## src/rtl/ekf_pkg.sv

```systemverilog
// Shared constants for the EKF datapath: stage one-hot codes, per-stage
// word counts, temp-buffer base addresses and the responder FSM encoding.
package ekf_pkg;

  localparam logic [2:0] STG_PRD = 3'b001;
  localparam logic [2:0] STG_NEW = 3'b010;
  localparam logic [2:0] STG_UPD = 3'b100;

  localparam int WORDS_PRD = 3;
  localparam int WORDS_LM  = 2;
  localparam int BASE_PRD  = 0;
  localparam int BASE_LM   = 3;

  typedef enum logic [1:0] {
    IDLE,
    CALC,
    WRITE,
    DONE
  } nl_state_e;

  function automatic logic is_onehot3(input logic [2:0] v);
    return (v == STG_PRD) || (v == STG_NEW) || (v == STG_UPD);
  endfunction

endpackage

```

## src/rtl/nonlinear_resp_if.sv

```systemverilog
// Configurator <-> nonlinear responder handshake: request/accept, result
// valid/acknowledge, landmark bookkeeping and the two signed operands.
interface nonlinear_resp_if #(
  parameter int RSA_DW  = 16,
  parameter int ROW_LEN = 10
);
  logic        [2:0]         nonlinear_m_val;
  logic        [2:0]         nonlinear_s_rdy;
  logic        [2:0]         nonlinear_s_val;
  logic        [2:0]         nonlinear_m_rdy;
  logic        [ROW_LEN-1:0] landmark_num;
  logic        [ROW_LEN-1:0] lm_idx;
  logic signed [RSA_DW-1:0]  operand_a;
  logic signed [RSA_DW-1:0]  operand_b;
  logic                      nl_err;

  modport master (
    output nonlinear_m_val, nonlinear_m_rdy, landmark_num, lm_idx,
           operand_a, operand_b,
    input  nonlinear_s_rdy, nonlinear_s_val, nl_err
  );

  modport slave (
    input  nonlinear_m_val, nonlinear_m_rdy, landmark_num, lm_idx,
           operand_a, operand_b,
    output nonlinear_s_rdy, nonlinear_s_val, nl_err
  );
endinterface

```

## src/rtl/nl_alu.sv

```systemverilog
// Combinational result words: w0 = a+b, w1 = a-b, w2 = (a*b)>>>8.
// Define NONLINEAR_SAT_EN to saturate w0/w1; w2 always wraps.
module nl_alu #(
  parameter int RSA_DW = 16
) (
  input  logic signed [RSA_DW-1:0] a,
  input  logic signed [RSA_DW-1:0] b,
  output logic        [RSA_DW-1:0] w0,
  output logic        [RSA_DW-1:0] w1,
  output logic        [RSA_DW-1:0] w2
);

  logic signed [2*RSA_DW-1:0] prod;

`ifdef NONLINEAR_SAT_EN
  logic signed [RSA_DW:0] sum;
  logic signed [RSA_DW:0] diff;

  // Overflow shows up as the two top bits of the widened result disagreeing.
  function automatic logic [RSA_DW-1:0] sat(input logic [RSA_DW:0] v);
    if (v[RSA_DW] == v[RSA_DW-1]) return v[RSA_DW-1:0];
    else if (v[RSA_DW])           return {1'b1, {(RSA_DW-1){1'b0}}};
    else                          return {1'b0, {(RSA_DW-1){1'b1}}};
  endfunction
`endif

  // NOTE: every always_comb output is assigned on every path, so no latches.
  always_comb begin
    prod = a * b;
    w2   = RSA_DW'(prod >>> 8);
`ifdef NONLINEAR_SAT_EN
    sum  = {a[RSA_DW-1], a} + {b[RSA_DW-1], b};
    diff = {a[RSA_DW-1], a} - {b[RSA_DW-1], b};
    w0   = sat(sum);
    w1   = sat(diff);
`else
    w0   = a + b;
    w1   = a - b;
`endif
  end

endmodule

```

## src/rtl/nonlinear_resp.sv

```systemverilog
// Nonlinear responder: accepts a one-hot stage job, waits CALC_LAT cycles,
// streams result words into the temp buffer, then holds s_val until acked.
module nonlinear_resp
  import ekf_pkg::*;
#(
  parameter int RSA_DW   = 16,
  parameter int TB_AW    = 12,
  parameter int ROW_LEN  = 10,
  parameter int CALC_LAT = 4
) (
  input  logic                clk,
  input  logic                sys_rst,
  nonlinear_resp_if.slave     bus,
  output logic                TB_wea,
  output logic [TB_AW-1:0]    TB_addra,
  output logic [RSA_DW-1:0]   TB_dina
);

  localparam int CW = (CALC_LAT > 1) ? $clog2(CALC_LAT) : 1;

  nl_state_e                state;
  logic [2:0]               stage_q;
  logic signed [RSA_DW-1:0] a_q;
  logic signed [RSA_DW-1:0] b_q;
  logic [ROW_LEN-1:0]       lm_idx_q;
  logic                     reject_q;
  logic [CW-1:0]            cnt;
  logic [1:0]               widx;
  logic [2:0]               s_val_q;
  logic                     nl_err_q;

  logic [RSA_DW-1:0]        w0, w1, w2;
  logic                     accept;
  logic                     reject_d;
  logic [1:0]               last_idx;
  logic [TB_AW-1:0]         base;

  nl_alu #(.RSA_DW(RSA_DW)) u_alu (
    .a  (a_q),
    .b  (b_q),
    .w0 (w0),
    .w1 (w1),
    .w2 (w2)
  );

  always_comb begin
    bus.nonlinear_s_rdy = 3'b000;
    if (state == IDLE && is_onehot3(bus.nonlinear_m_val))
      bus.nonlinear_s_rdy = bus.nonlinear_m_val;
    accept   = |(bus.nonlinear_m_val & bus.nonlinear_s_rdy);
    reject_d = ((bus.nonlinear_m_val == STG_NEW) && (bus.lm_idx != bus.landmark_num)) ||
               ((bus.nonlinear_m_val == STG_UPD) && (bus.lm_idx >= bus.landmark_num));
    last_idx = (stage_q == STG_PRD) ? 2'(WORDS_PRD - 1) : 2'(WORDS_LM - 1);
    base     = (stage_q == STG_PRD) ? TB_AW'(BASE_PRD)
                                    : TB_AW'(BASE_LM) + (TB_AW'(lm_idx_q) << 1);
  end

  assign bus.nonlinear_s_val = s_val_q;
  assign bus.nl_err          = nl_err_q;

  // NOTE: sequential state uses non-blocking assignments only, so every
  // register samples pre-edge values regardless of statement order.
  always_ff @(posedge clk or negedge sys_rst) begin
    if (!sys_rst) begin
      state    <= IDLE;
      stage_q  <= 3'b000;
      a_q      <= '0;
      b_q      <= '0;
      lm_idx_q <= '0;
      reject_q <= 1'b0;
      cnt      <= '0;
      widx     <= '0;
      s_val_q  <= 3'b000;
      nl_err_q <= 1'b0;
      TB_wea   <= 1'b0;
      TB_addra <= '0;
      TB_dina  <= '0;
    end else begin
      case (state)
        IDLE: if (accept) begin
          stage_q  <= bus.nonlinear_m_val;
          a_q      <= bus.operand_a;
          b_q      <= bus.operand_b;
          lm_idx_q <= bus.lm_idx;
          reject_q <= reject_d;
          cnt      <= CW'(CALC_LAT - 1);
          state    <= CALC;
        end
        CALC: begin
          if (cnt != '0) begin
            cnt <= cnt - 1'b1;
          end else if (reject_q) begin
            s_val_q  <= stage_q;
            nl_err_q <= 1'b1;
            state    <= DONE;
          end else begin
            TB_wea   <= 1'b1;
            TB_addra <= base;
            TB_dina  <= w0;
            widx     <= '0;
            state    <= WRITE;
          end
        end
        WRITE: begin
          if (widx == last_idx) begin
            TB_wea  <= 1'b0;
            s_val_q <= stage_q;
            state   <= DONE;
          end else begin
            widx     <= widx + 1'b1;
            TB_addra <= TB_addra + 1'b1;
            TB_dina  <= (widx == 2'd0) ? w1 : w2;
          end
        end
        DONE: if (|(s_val_q & bus.nonlinear_m_rdy)) begin
          s_val_q  <= 3'b000;
          nl_err_q <= 1'b0;
          state    <= IDLE;
        end
        default: state <= IDLE;
      endcase
    end
  end

endmodule

```

## src/flat_wrapper.sv

```systemverilog
// flat-port wrapper written by rule: the top's interface ports become plain ports
module nonlinear_resp_flat import ekf_pkg::*;
#(
  parameter int RSA_DW   = 16,
  parameter int TB_AW    = 12,
  parameter int ROW_LEN  = 10,
  parameter int CALC_LAT = 4
)
  (clk, sys_rst, TB_wea, TB_addra, TB_dina, bus_nonlinear_m_val, bus_nonlinear_m_rdy, bus_landmark_num, bus_lm_idx, bus_operand_a, bus_operand_b, bus_nonlinear_s_rdy, bus_nonlinear_s_val, bus_nl_err);
  nonlinear_resp_if #(.RSA_DW(RSA_DW), .ROW_LEN(ROW_LEN)) bus_i ();
  input  logic clk;
  input  logic sys_rst;
  output logic TB_wea;
  output logic [TB_AW-1:0] TB_addra;
  output logic [RSA_DW-1:0] TB_dina;
  input wire logic [$bits(bus_i.nonlinear_m_val)-1:0] bus_nonlinear_m_val;
  input wire logic [$bits(bus_i.nonlinear_m_rdy)-1:0] bus_nonlinear_m_rdy;
  input wire logic [$bits(bus_i.landmark_num)-1:0] bus_landmark_num;
  input wire logic [$bits(bus_i.lm_idx)-1:0] bus_lm_idx;
  input wire logic [$bits(bus_i.operand_a)-1:0] bus_operand_a;
  input wire logic [$bits(bus_i.operand_b)-1:0] bus_operand_b;
  output wire logic [$bits(bus_i.nonlinear_s_rdy)-1:0] bus_nonlinear_s_rdy;
  output wire logic [$bits(bus_i.nonlinear_s_val)-1:0] bus_nonlinear_s_val;
  output wire logic [$bits(bus_i.nl_err)-1:0] bus_nl_err;
  assign bus_i.nonlinear_m_val = bus_nonlinear_m_val;
  assign bus_i.nonlinear_m_rdy = bus_nonlinear_m_rdy;
  assign bus_i.landmark_num = bus_landmark_num;
  assign bus_i.lm_idx = bus_lm_idx;
  assign bus_i.operand_a = bus_operand_a;
  assign bus_i.operand_b = bus_operand_b;
  assign bus_nonlinear_s_rdy = bus_i.nonlinear_s_rdy;
  assign bus_nonlinear_s_val = bus_i.nonlinear_s_val;
  assign bus_nl_err = bus_i.nl_err;
  nonlinear_resp #(.RSA_DW(RSA_DW), .TB_AW(TB_AW), .ROW_LEN(ROW_LEN), .CALC_LAT(CALC_LAT)) u_core (.clk(clk), .sys_rst(sys_rst), .bus(bus_i), .TB_wea(TB_wea), .TB_addra(TB_addra), .TB_dina(TB_dina));
endmodule
```

## config.mk

```make
export PLATFORM = asap7
export DESIGN_NAME = nonlinear_resp_flat
export DESIGN_NICKNAME = d
export VERILOG_FILES = /design/src/rtl/ekf_pkg.sv /design/src/rtl/nonlinear_resp_if.sv /design/src/rtl/nl_alu.sv /design/src/rtl/nonlinear_resp.sv /design/src/flat_wrapper.sv
export SDC_FILE = /design/constraint.sdc
export NUM_CORES = 1
export LEC_CHECK = 0
export BUFFER_PORTS_ARGS = -buffer_cell BUFx2_ASAP7_75t_R
export CAP_MARGIN = 20
export CORE_AREA = 1 1 15.1 25.8
export CORNER = WC
export CTS_BUF_LIST = BUFx8_ASAP7_75t_R
export DETAILED_ROUTE_END_ITERATION = 10
export DIE_AREA = 0 0 16.1 26.8
export GPL_ROUTABILITY_DRIVEN = 0
export PLACE_DENSITY = 0.8
export SYNTH_ARGS = -nofsm -noshare
export SYNTH_HDL_FRONTEND = slang
export SYNTH_SLANG_ARGS = --single-unit
```

## constraint.sdc

```tcl
# times in ps, capacitances in fF
create_clock -name clk -period 1540 [get_ports clk]
set_input_delay 77 -clock clk [delete_from_list [all_inputs] [get_ports clk]]
set_output_delay 77 -clock clk [all_outputs]
set_load 5 [all_outputs]
```

# == Word-level counts from Yosys, hierarchy flattened ==
# Cells that the tools add are included.
# classes
add_sub_neg,6
mul,1
n_lt_le_gt_ge,1
eq_ne,17
n_mux,38
n_bitwise,2
n_reduce_logical,22
# op_table
op,n
2-to-1 mux 16 bit,4
2-to-1 mux 12 bit,4
case mux 16 bit (2 select lines),1
multiplier 16 x 16 -> 24 bit,1
case mux 12 bit (2 select lines),1
2-to-1 mux 2 bit,10
adder 16 bit,1
AND reduction 4 bit,4
subtractor 16 bit,1
2-to-1 mux 3 bit,5
"adder 12 x 1 -> 12 bit, second input constant",1
"adder 2 x 11 -> 12 bit, first input constant",1
>= comparator 10 bit,1
!= test 10 bit,1
"!= test 2 x 1 -> 1 bit, second input constant",5
case mux 3 bit (3 select lines),1
case mux 2 bit (2 select lines),2
case mux 2 bit (4 select lines),1
nonzero test 2 bit,4
2-to-1 mux 1 bit,7
bitwise AND 3 bit,2
"equality test 3 x 1 -> 1 bit, second input constant",2
"!= test 2 bit, second input constant",3
OR reduction 3 bit,2
15 further kinds,22
# word_totals
regBits,85
word_cells,100

# == Longest topological paths before layout ==
# Gate-level depths: netlist of run 1.
# logic_depth
depth_word,9
mapped_depth,28
depth_no_buf,24

# == By module ==
# Synthesis of run 1 repeated with hierarchy kept, for this count alone.
# hier_totals
cells_unflattened,1695
area_unflattened_um2,194.935
# modules_own_cells
module,instances,cells_per_inst,area_per_inst_um2
nl_alu,1,1165,124.251
nonlinear_resp,1,530,70.684

# == Worst setup path after synthesis of run 1 ==
# Ideal clock, no wire load.
# synth_timing
kind,register to register
startpoint,register u_core.b_q[4]
endpoint,register u_core.TB_dina[15]
arrival_time_ps,1506.4
slack_ps,-2.7
stages_incl_launch_ff,29
path_buffers,5
cell_sequence,DFFASRHQNx1 > BUFx2 > BUFx2 > BUFx2 > NOR2x1 > FAx1 > INVx1 > FAx1 > BUFx2 > INVx1 > AND3x1 > BUFx2 > FAx1 > XOR2x2 > FAx1 > OR4x1 > AOI21x1 > FAx1 > MAJx2 > OA21x2 > OR5x1 > AO22x1 > OA221x2 > OA222x2 > AOI211x1 > NOR3x1 > AO21x1 > OR5x1 > OAI21x1
# synth_between
elab_chain_len,4
word_cells_on_any_way,8
# synth_rtl
element,line,text
"start, declared",nonlinear_resp.sv:24,logic signed [RSA_DW-1:0] b_q;
"start signal, assigned",nonlinear_resp.sv:83,b_q <= bus.operand_b;
multiplier 16 x 16 -> 24 bit (tied with other cells),nl_alu.sv:29,prod = a * b;
2-to-1 mux 16 bit (on tied branches),"nonlinear_resp.sv:112, nonlinear_resp.sv:92",
2-to-1 mux 16 bit (on tied branches),"nonlinear_resp.sv:105, nonlinear_resp.sv:90",
case mux 16 bit (2 select lines) *,nonlinear_resp.sv:79,case (state)
"end signal, assigned",nonlinear_resp.sv:99,TB_dina <= w0;
"end signal, assigned",nonlinear_resp.sv:112,TB_dina <= (widx == 2'd0) ? w1 : w2;
"end, declared",nonlinear_resp.sv:16,output logic [RSA_DW-1:0] TB_dina
# Every way passes the cells marked *; elsewhere a longest branch is shown, timed or not. The select of a mux whose other input is x is not followed.
# A chain may end at the register's enable or synchronous reset.

# == Worst setup path in the final report of run 1 ==
# layout_timing
startpoint,register u_core.b_q[1]
endpoint,register u_core.TB_dina[15]
# Same word-level chain as after synthesis.

==> flow_summary.yaml, run 1 <==
drt:
  num_vias: 14100
  ant_nets: 0
  wl_per_cell_um: 2.24
  wl_um: 4490
  drc: 0
  drtPass1Iterations: 5
  drt_first_iter_violations: 380
  viasPerCell: 7.04
timing:
  slew_violations: 0
  setup_viol: 0
  grt_setup_unrepaired: "no"
  fmax_mhz: 669
  fin_crit_sh_pct: 97.1
  finalCriticalPeriod_ps: 1496
  fin_setup_tns_ps: 0
  finClkSkew_ps: 5.99
  relSlewSlack_pct: 9.44
  tightestPinTransition_ps: 290
  finalHoldViolations: 0
synthesis:
  synth_cell_types: 43
  synth.top_cells.by_area: "FAx1, DFFASRHQNx1, NOR2x1"
  syn_inst: 1681
  yosysTopAreaCell: "FAx1"
  synth_warnings: 1
  ys.flop_type: "DFFASRHQNx1"
  synth_area_sq_um: 195
  postSynth.asyncResetShare_pct: 100
  synth_commonest_cells: "INVx1, NOR2x1, FAx1"
  synth_area_per_cell_sq_um: 0.116
  synth.most_common_cell: "INVx1"
  yosys.area.top_type_share_pct: 18.4
  ys_seq_area_share_pct: 16.5
  synth-seq-cells: 85
outcome:
  status: "finished, final reports clean"
placed_design:
  dpl.hpwl_um: 3730
  dp.cells: 1986
  portBuffers: 95
worst_setup_path:
  critical_path_arrival_ps: 1547
  crit_fanout: 12
  critical_path_class: "register to register"
  rrSetupSlack_ps: 44
  rr_worst_depth: 24
  reg2reg_from: "u_core.b_q[1]"
  regToRegEndpoint: "u_core.TB_dina[15]"
  cp-end-kind: "register"
  worst_setup_path_start_kind: "register"
  required_ps: 1591
final_layout:
  fillers: 1775
  area_delta_synth_final_pct: 7.47
  final_cells: 2004
  drive_above_1_share_pct: 30.0
  final_nets: 2054
  num_antenna_cells: 0
  multi_input_area_sq_um: 139
  seq_area_sq_um: 32.2
clocking:
  clock_latency_ps: 81
  cts-root-buf: "BUFx8"
  cts_sinks: 85
  cts_max_path_buffers: 2
  path_clk_slew_ps: 27
  cts_resized: 0
  hold_buffers: 0
  cts_buffers: 9
  cts_tree: "built"
  cts_setup_buffers: 0
  htreeDepth: 3
grt:
  grt.total_usage_pct: 12.7
  overflow: 0
  grt_pass1_vias: 13900
  grt_max_degree: 63
  grt_first_pass_wirelength_um: 7060
min_path:
  holdPathStages: 2
  hold_class: "primary input to register"
  hp-start: "bus_operand_a[15]"
  hold_path_end: "u_core.a_q[15]"
floorplanning:
  die_h_um: 26.8
  start_util_pct: 56.6
  io_pins: 96
  die_w_um: 16.1
  dieArea_sq_um: 431
  num_rows: 91
  core_sq_um: 345
run:
  max_cap_viol_count: 0
## cell type report
| type | instances | area share, % |
|---|---|---|
| multi-input combinational | 1123 | 66.1 |
| clock buffer | 9 | 0.750 |
| inverter | 360 | 7.51 |
| tie | 85 | 1.77 |
| timing repair buffer | 154 | 5.60 |
| tap | 182 | 2.53 |
| sequential | 85 | 15.3 |
| clock inverter | 6 | 0.382 |
## critical path, cell delays in order (launching register included)
cell	delay, ps
DFFASRHQNx1	107
BUFx2	76
NOR2x1	42
FAx1	84
INVx1	28
FAx1	68
INVx1	29
FAx1	61
INVx1	26
FAx1	62
INVx1	31
FAx1	73
INVx1	33
FAx1	162
OA211x2	89
AO21x1	43
OR5x1	75
AO22x1	56
OA221x2	53
OA222x2	53
AOI211x1	50
NOR3x1	32
AO21x1	36
OR5x1	78
OAI21x1	16
## cells in the final DEF (no fill, tap or decap), types with 34 or more instances in the layout
master and instances:
OR3x1 38, AO21x1 104, TIEHIx1 85, XNOR2x2 102, BUFx2 137, AND2x2 39, MAJx2 47, OR2x2 61
XOR2x2 48, FAx1 176, INVx1 358, OA21x2 34, NOR2x1 231, AND3x1 48, DFFASRHQNx1 85
## registers in the layout, summed over array words and instances (netlist names)
name / count
u_core.TB_dina: 16
u_core.b_q: 16
u_core.TB_wea: 1
u_core.cnt: 2
u_core.state: 2
u_core.lm_idx_q: 10
u_core.bus.nonlinear_s_val: 3
u_core.reject_q: 1
u_core.stage_q: 3
u_core.a_q: 16
u_core.bus.nl_err: 1
u_core.TB_addra: 12
u_core.widx: 2
## metal layers
layer	GRT usage (%)	up-vias	wire length, um	part of all wire, %
M6	0	0	0	0
M1	-	5001	-	-
M5	3.39	0	159	3.5
M7	0	-	0	0
M2	23.5	8024	1170	26
M4	2.90	112	501	11
M3	31.0	972	2660	59
## how the worst max path moves through the flow
| stage | cells past startpoint | end | slack [ps] | start |
|---|---|---|---|---|
| global placement | 22 | u_core.TB_dina[15] | 70 | u_core.b_q[2] |
| finish | 24 | u_core.TB_dina[15] | 44 | u_core.b_q[1] |
| global route | 24 | u_core.TB_dina[15] | 0.1 | u_core.a_q[3] |
| detailed placement | 25 | u_core.TB_dina[15] | 64 | u_core.b_q[5] |
| floorplan | 28 | u_core.TB_dina[15] | 13 | u_core.b_q[4] |
| CTS | 25 | u_core.TB_dina[15] | 58 | u_core.b_q[5] |
## per-stage QoR
stage	util (%)	setup slack, ps	hold slack, ps	instance area, sq um
CTS	60.8	57.7	22.8	210
floorplan	-	13.4	48.8	199
global route	60.9	0.130	20.0	210
detailed placement	60.1	63.9	83.1	207
global placement	60.1	70.2	82.5	207
finish	60.9	44.4	26.3	210
## cells by family (layout without fill, tap and decap cells)
group,count (synthesis),in the layout,synth area share (%)
DFF,85,85,16.5
adders and majority gates,223,223,21.5
AOI/OAI and AO/OA,253,253,14.1
and+or+nand+nor,489,489,22.4
buffers and inverters,472,529,12.4
xor gates and xnor gates,158,158,13.0
other,1,85,0.0224
Power of run 1 is left out: the tool's default activity adds up to more than one toggle a clock period on the data nets, which glitch-free logic cannot reach.
==> run 2, diff against run 1 <==
- SYNTH_HIERARCHICAL: default -> 1
- SYNTH_MINIMUM_KEEP_SIZE: default -> 0
==> flow_summary.yaml, run 2 <==
min_path:
  holdPathStages: 2
  hp-start: "bus_operand_b[6]"
  hold_path_end: "u_core/b_q[6]"
  hold_class: "primary input to register"
final_layout:
  mostFrequentLayoutCells: "INVx1, AND2x2, FAx1"
  final_cells: 2015
  final_common_cell: "INVx1"
  area_delta_synth_final_pct: 7.29
  reg_top3: "u_core/TB_dina: 16 flops, u_core/a_q: 16 flops, u_core/b_q: 16 flops"
  drive_above_1_share_pct: 36.9
  num_antenna_cells: 0
  final_nets: 2064
timing:
  tightestPinTransition_ps: 253
  grt_setup_unrepaired: "no"
  holdWs_ps: 22.4
  finalCriticalPeriod_ps: 1479
  finalHoldViolations: 0
  fin_setup_tns_ps: 0
  fin_crit_sh_pct: 96.1
  relSlewSlack_pct: 21.0
  fmax_mhz: 676
  slew_violations: 0
  setup_viol: 0
  finClkSkew_ps: 6.11
grt:
  grt_first_pass_wirelength_um: 7010
  grt_pass1_vias: 14000
  grt_max_degree: 90
  overflow: 0
  grt.total_usage_pct: 12.5
worst_setup_path:
  rrSetupSlack_ps: 61
  cp-end-kind: "register"
  critical_path_arrival_ps: 1554
  crit_fanout: 12
  worst_setup_path_start_kind: "register"
  reg2reg_from: "u_core/a_q[1]"
  regToRegEndpoint: "u_core/TB_dina[14]"
  required_ps: 1615
  critical_path_class: "register to register"
  rr_worst_depth: 25
drt:
  wirelength_m2_um: 1230
  ant_nets: 0
  wl_m3_um: 2590
  drc: 0
  num_vias: 13900
  viasPerCell: 6.91
  wl_um: 4400
  wl_m4_um: 437
  wl_per_cell_um: 2.18
  drtPass1Iterations: 4
  drt_first_iter_violations: 191
synthesis:
  synth_area_per_cell_sq_um: 0.115
  synth_warnings: 34
  ys_seq_area_share_pct: 16.5
  yosysTopAreaCell: "FAx1"
  synth.most_common_cell: "INVx1"
  synth_commonest_cells: "INVx1, AND2x2, FAx1"
  postSynth.asyncResetShare_pct: 100
  synth_area_sq_um: 195
  synth_cell_types: 44
  synth-seq-cells: 85
  syn_inst: 1695
  synth.top_cells.by_area: "FAx1, DFFASRHQNx1, AND2x2"
  ys.flop_type: "DFFASRHQNx1"
  yosys.area.top_type_share_pct: 18.4
floorplanning:
  dieArea_sq_um: 431
  num_rows: 91
  die_h_um: 26.8
  die_w_um: 16.1
  start_util_pct: 56.5
  io_pins: 96
  core_sq_um: 345
placed_design:
  dp.cells: 1999
  dpl.hpwl_um: 3650
  portBuffers: 95
clocking:
  clock_latency_ps: 82
  cts_setup_buffers: 0
  cts_max_path_buffers: 2
  path_clk_slew_ps: 29
  cts_resized: 0
  cts_tree: "built"
  htreeDepth: 3
  cts_buffers: 9
  cts_sinks: 85
  hold_buffers: 0
  cts-root-buf: "BUFx8"
outcome:
  status: "finished, final reports clean"
run:
  max_cap_viol_count: 0
## run 2: cell types whose count changed in the layout (fill, tap and decap cells not counted), sizes merged, moves of 8 or more
cell   previous run  this run
AND2             39       214
AND3             48        39
AO21            104       121
AO221            11         3
BUF             163       146
INV             365       401
NAND2            32        60
NOR2            232        84
OA21             34        17
OR2              61        34
OR3              38        19
OR4              16         8
XOR2             48        60
## run 2: how the worst max path moves through the flow
stage / start / end / slack (ps) / depth (start not counted)
CTS: u_core/a_q[1] / u_core/TB_dina[14] / 74 / 25
detailed placement: u_core/a_q[1] / u_core/TB_dina[14] / 81 / 25
global placement: u_core/a_q[1] / u_core/TB_dina[14] / 117 / 25
finish: u_core/a_q[1] / u_core/TB_dina[14] / 61 / 25
floorplan: u_core/b_q[4] / u_core/TB_dina[14] / 158 / 26
global route: u_core/a_q[1] / u_core/TB_dina[14] / 4 / 25
## run 2: per-layer routing
metal | part of all wire [%] | GRT usage, % | up-vias
M1 | - | - | 4916
M2 | 28 | 23.5 | 7928
M3 | 59 | 30.6 | 968
M4 | 9.9 | 2.43 | 107
M5 | 3.4 | 3.39 | 0
M6 | 0 | 0 | 0
M7 | 0 | 0 | -
## run 2: cells by family (layout without fill, tap and decap cells)
kind of cell	after synthesis	in the layout	synth area share [%]
buffers and inverters	495	549	12.8
and+or+nand+nor	476	476	21.7
AOI/OAI and AO/OA	243	243	13.2
adders and majority gates	226	226	21.8
xor gates and xnor gates	169	169	14.0
DFF	85	85	16.5
other	1	85	0.0224
## run 2: layout make-up
type	count	area, sq um
clock buffer	9	1.57
clock inverter	7	1.12
fill	1804	136
inverter	396	17.4
multi-input combinational	1114	138
sequential	85	32.2
tap	182	5.31
tie	85	3.72
timing repair buffer	137	10.1
## run 2: worst max-delay path, cell delays in order, from the launching register on
cell and delay (ps):
DFFASRHQNx1 99, INVx1 93, INVx1 84, AND2x2 61, FAx1 65, INVx1 31, FAx1 67, INVx1 31
FAx1 70, INVx1 32, FAx1 68, INVx1 31, FAx1 67, INVx1 29, FAx1 160, MAJx2 84
MAJx2 45, MAJx2 48, NAND2x1 21, OA21x2 52, AOI21x1 25, XNOR2x2 43, AO21x1 32, OR2x2 35
OA211x2 55, AO21x1 35
## run 2: metrics by stage
| step | util (%) | area [sq um] | setup WS (ps) |
|---|---|---|---|
| finish | 60.6 | 209 | 60.5 |
| global route | 60.6 | 209 | 4.09 |
| CTS | 60.6 | 209 | 73.6 |
| detailed placement | 59.8 | 206 | 80.9 |
| global placement | 59.8 | 206 | 117 |
| floorplan | - | 199 | 158 |
Power of run 2 is left out for the same reason.
==> run 3, diff against run 2 <==
- CORE_AREA: 1 1 15.1 25.8 -> 1 1 20.4 35.1
- DIE_AREA: 0 0 16.1 26.8 -> 0 0 21.4 36.1
- PLACE_DENSITY: 0.8 -> default
==> flow_summary.yaml, run 3 (synthesis results as in run 2) <==
timing:
  slew_violations: 0
  holdWs_ps: 24.1
  fmax_mhz: 680
  setup_viol: 0
  tightestPinTransition_ps: 265
  relSlewSlack_pct: 17.2
  fin_setup_tns_ps: 0
  finalCriticalPeriod_ps: 1470
  grt_setup_unrepaired: "no"
  fin_crit_sh_pct: 95.4
  finClkSkew_ps: 6.24
  finalHoldViolations: 0
floorplanning:
  die_h_um: 36.1
  io_pins: 96
  num_rows: 126
  core_sq_um: 658
  die_w_um: 21.4
  dieArea_sq_um: 773
  start_util_pct: 29.6
clocking:
  cts_sinks: 85
  cts_resized: 0
  cts_max_path_buffers: 2
  clock_latency_ps: 80
  cts_tree: "built"
  cts-root-buf: "BUFx8"
  cts_setup_buffers: 0
  hold_buffers: 0
  htreeDepth: 3
  path_clk_slew_ps: 28
  cts_buffers: 9
grt:
  grt.total_usage_pct: 7.52
  grt_first_pass_wirelength_um: 7350
  grt_pass1_vias: 13800
  overflow: 0
  grt_max_degree: 90
worst_setup_path:
  critical_path_class: "register to register"
  required_ps: 1613
  slowest_stage: "FAx1"
  worst_setup_path_start_kind: "register"
  max_stage_delay_ps: 162
  cp-end-kind: "register"
  crit_fanout: 20
  critical_path_arrival_ps: 1543
final_layout:
  drive_above_1_share_pct: 37.1
  seq_area_sq_um: 32.2
  reg_top3: "u_core/TB_dina: 16 flops, u_core/a_q: 16 flops, u_core/b_q: 16 flops"
  fillers: 3159
  num_antenna_cells: 0
  final_common_cell: "INVx1"
  multi_input_area_sq_um: 138
  mostFrequentLayoutCells: "INVx1, AND2x2, FAx1"
  area_delta_synth_final_pct: 8.27
  final_nets: 2068
drt:
  viasPerCell: 6.50
  num_vias: 13600
  wl_um: 4700
  ant_nets: 0
  drt_first_iter_violations: 261
  drtPass1Iterations: 4
  drc: 0
  wl_per_cell_um: 2.25
min_path:
  hold_class: "primary input to register"
run:
  max_cap_viol_count: 0
placed_design:
  portBuffers: 95
  dpl.hpwl_um: 4000
outcome:
  status: "finished, final reports clean"
run 3: changes by cell type in the layout (fill, tap and decap cells not counted):
cell / delta
CKINVDCx6p67: -1
INVx6: -2
BUFx2: +1
INVx4: +1
CKINVDCx5p33: -1
INVx3: +2
BUFx5: +1
BUFx8: +1
BUFx3: +2
run 3: cell type report:
class / count / area share [%]
well taps: 252 / 3.48
multi-input cells: 1114 / 65.2
clock buffers: 10 / 0.829
repair buffers: 141 / 4.97
inverters: 396 / 8.23
flip-flops and latches: 85 / 15.3
clock inverters: 6 / 0.214
tie cells: 85 / 1.76
run 3: critical path: cells and delay by family (launching register included):
family	cells	cell delay, ps
buffers and inverters	6	275
and+or+nand+nor	4	192
adders and majority gates	9	641
xor gates and xnor gates	1	43
AOI/OAI and AO/OA	5	202
DFF	1	101
run 3: final timing paths:
check | startpoint | to | slack [ps] | depth (start not counted)
max in group asynchronous | sys_rst | u_core/b_q[10] | 1303 | 2
worst max-delay path | u_core/a_q[2] | u_core/TB_dina[14] | 70 | 25
worst min-delay path | bus_operand_b[3] | u_core/b_q[3] | 24 | 2
worst max register to register | u_core/a_q[2] | u_core/TB_dina[14] | 70 | 25
worst min register to register | u_core/bus.nonlinear_s_val[2] | u_core/bus.nonlinear_s_val[2] | 85 | 1
min in group asynchronous | sys_rst | u_core/a_q[11] | 41 | 1
run 3: per-layer routing:
layer | up-vias | GRT usage, % | wire [um]
M2 | 7914 | 13.2 | 1400
M3 | 633 | 19.3 | 2880
M5 | 2 | 2.10 | 168
M7 | - | 0.0860 | 6
M1 | 4924 | - | -
M4 | 111 | 0.968 | 245
M6 | 2 | 0 | 0
run 3: stage by stage:
step                      setup slack, ps  cell area, sq um  cells  utilization (%)
after global routing                 2.07               211   2089             32.1
after detailed placement             77.6               209   2073             31.8
after CTS                            73.9               211   2089             32.1
final                                70.3               211   2089             32.1
after floorplan                       158               199   1779                -
after global placement               94.3               209   2073             31.8
Power of run 3 is left out for the same reason.
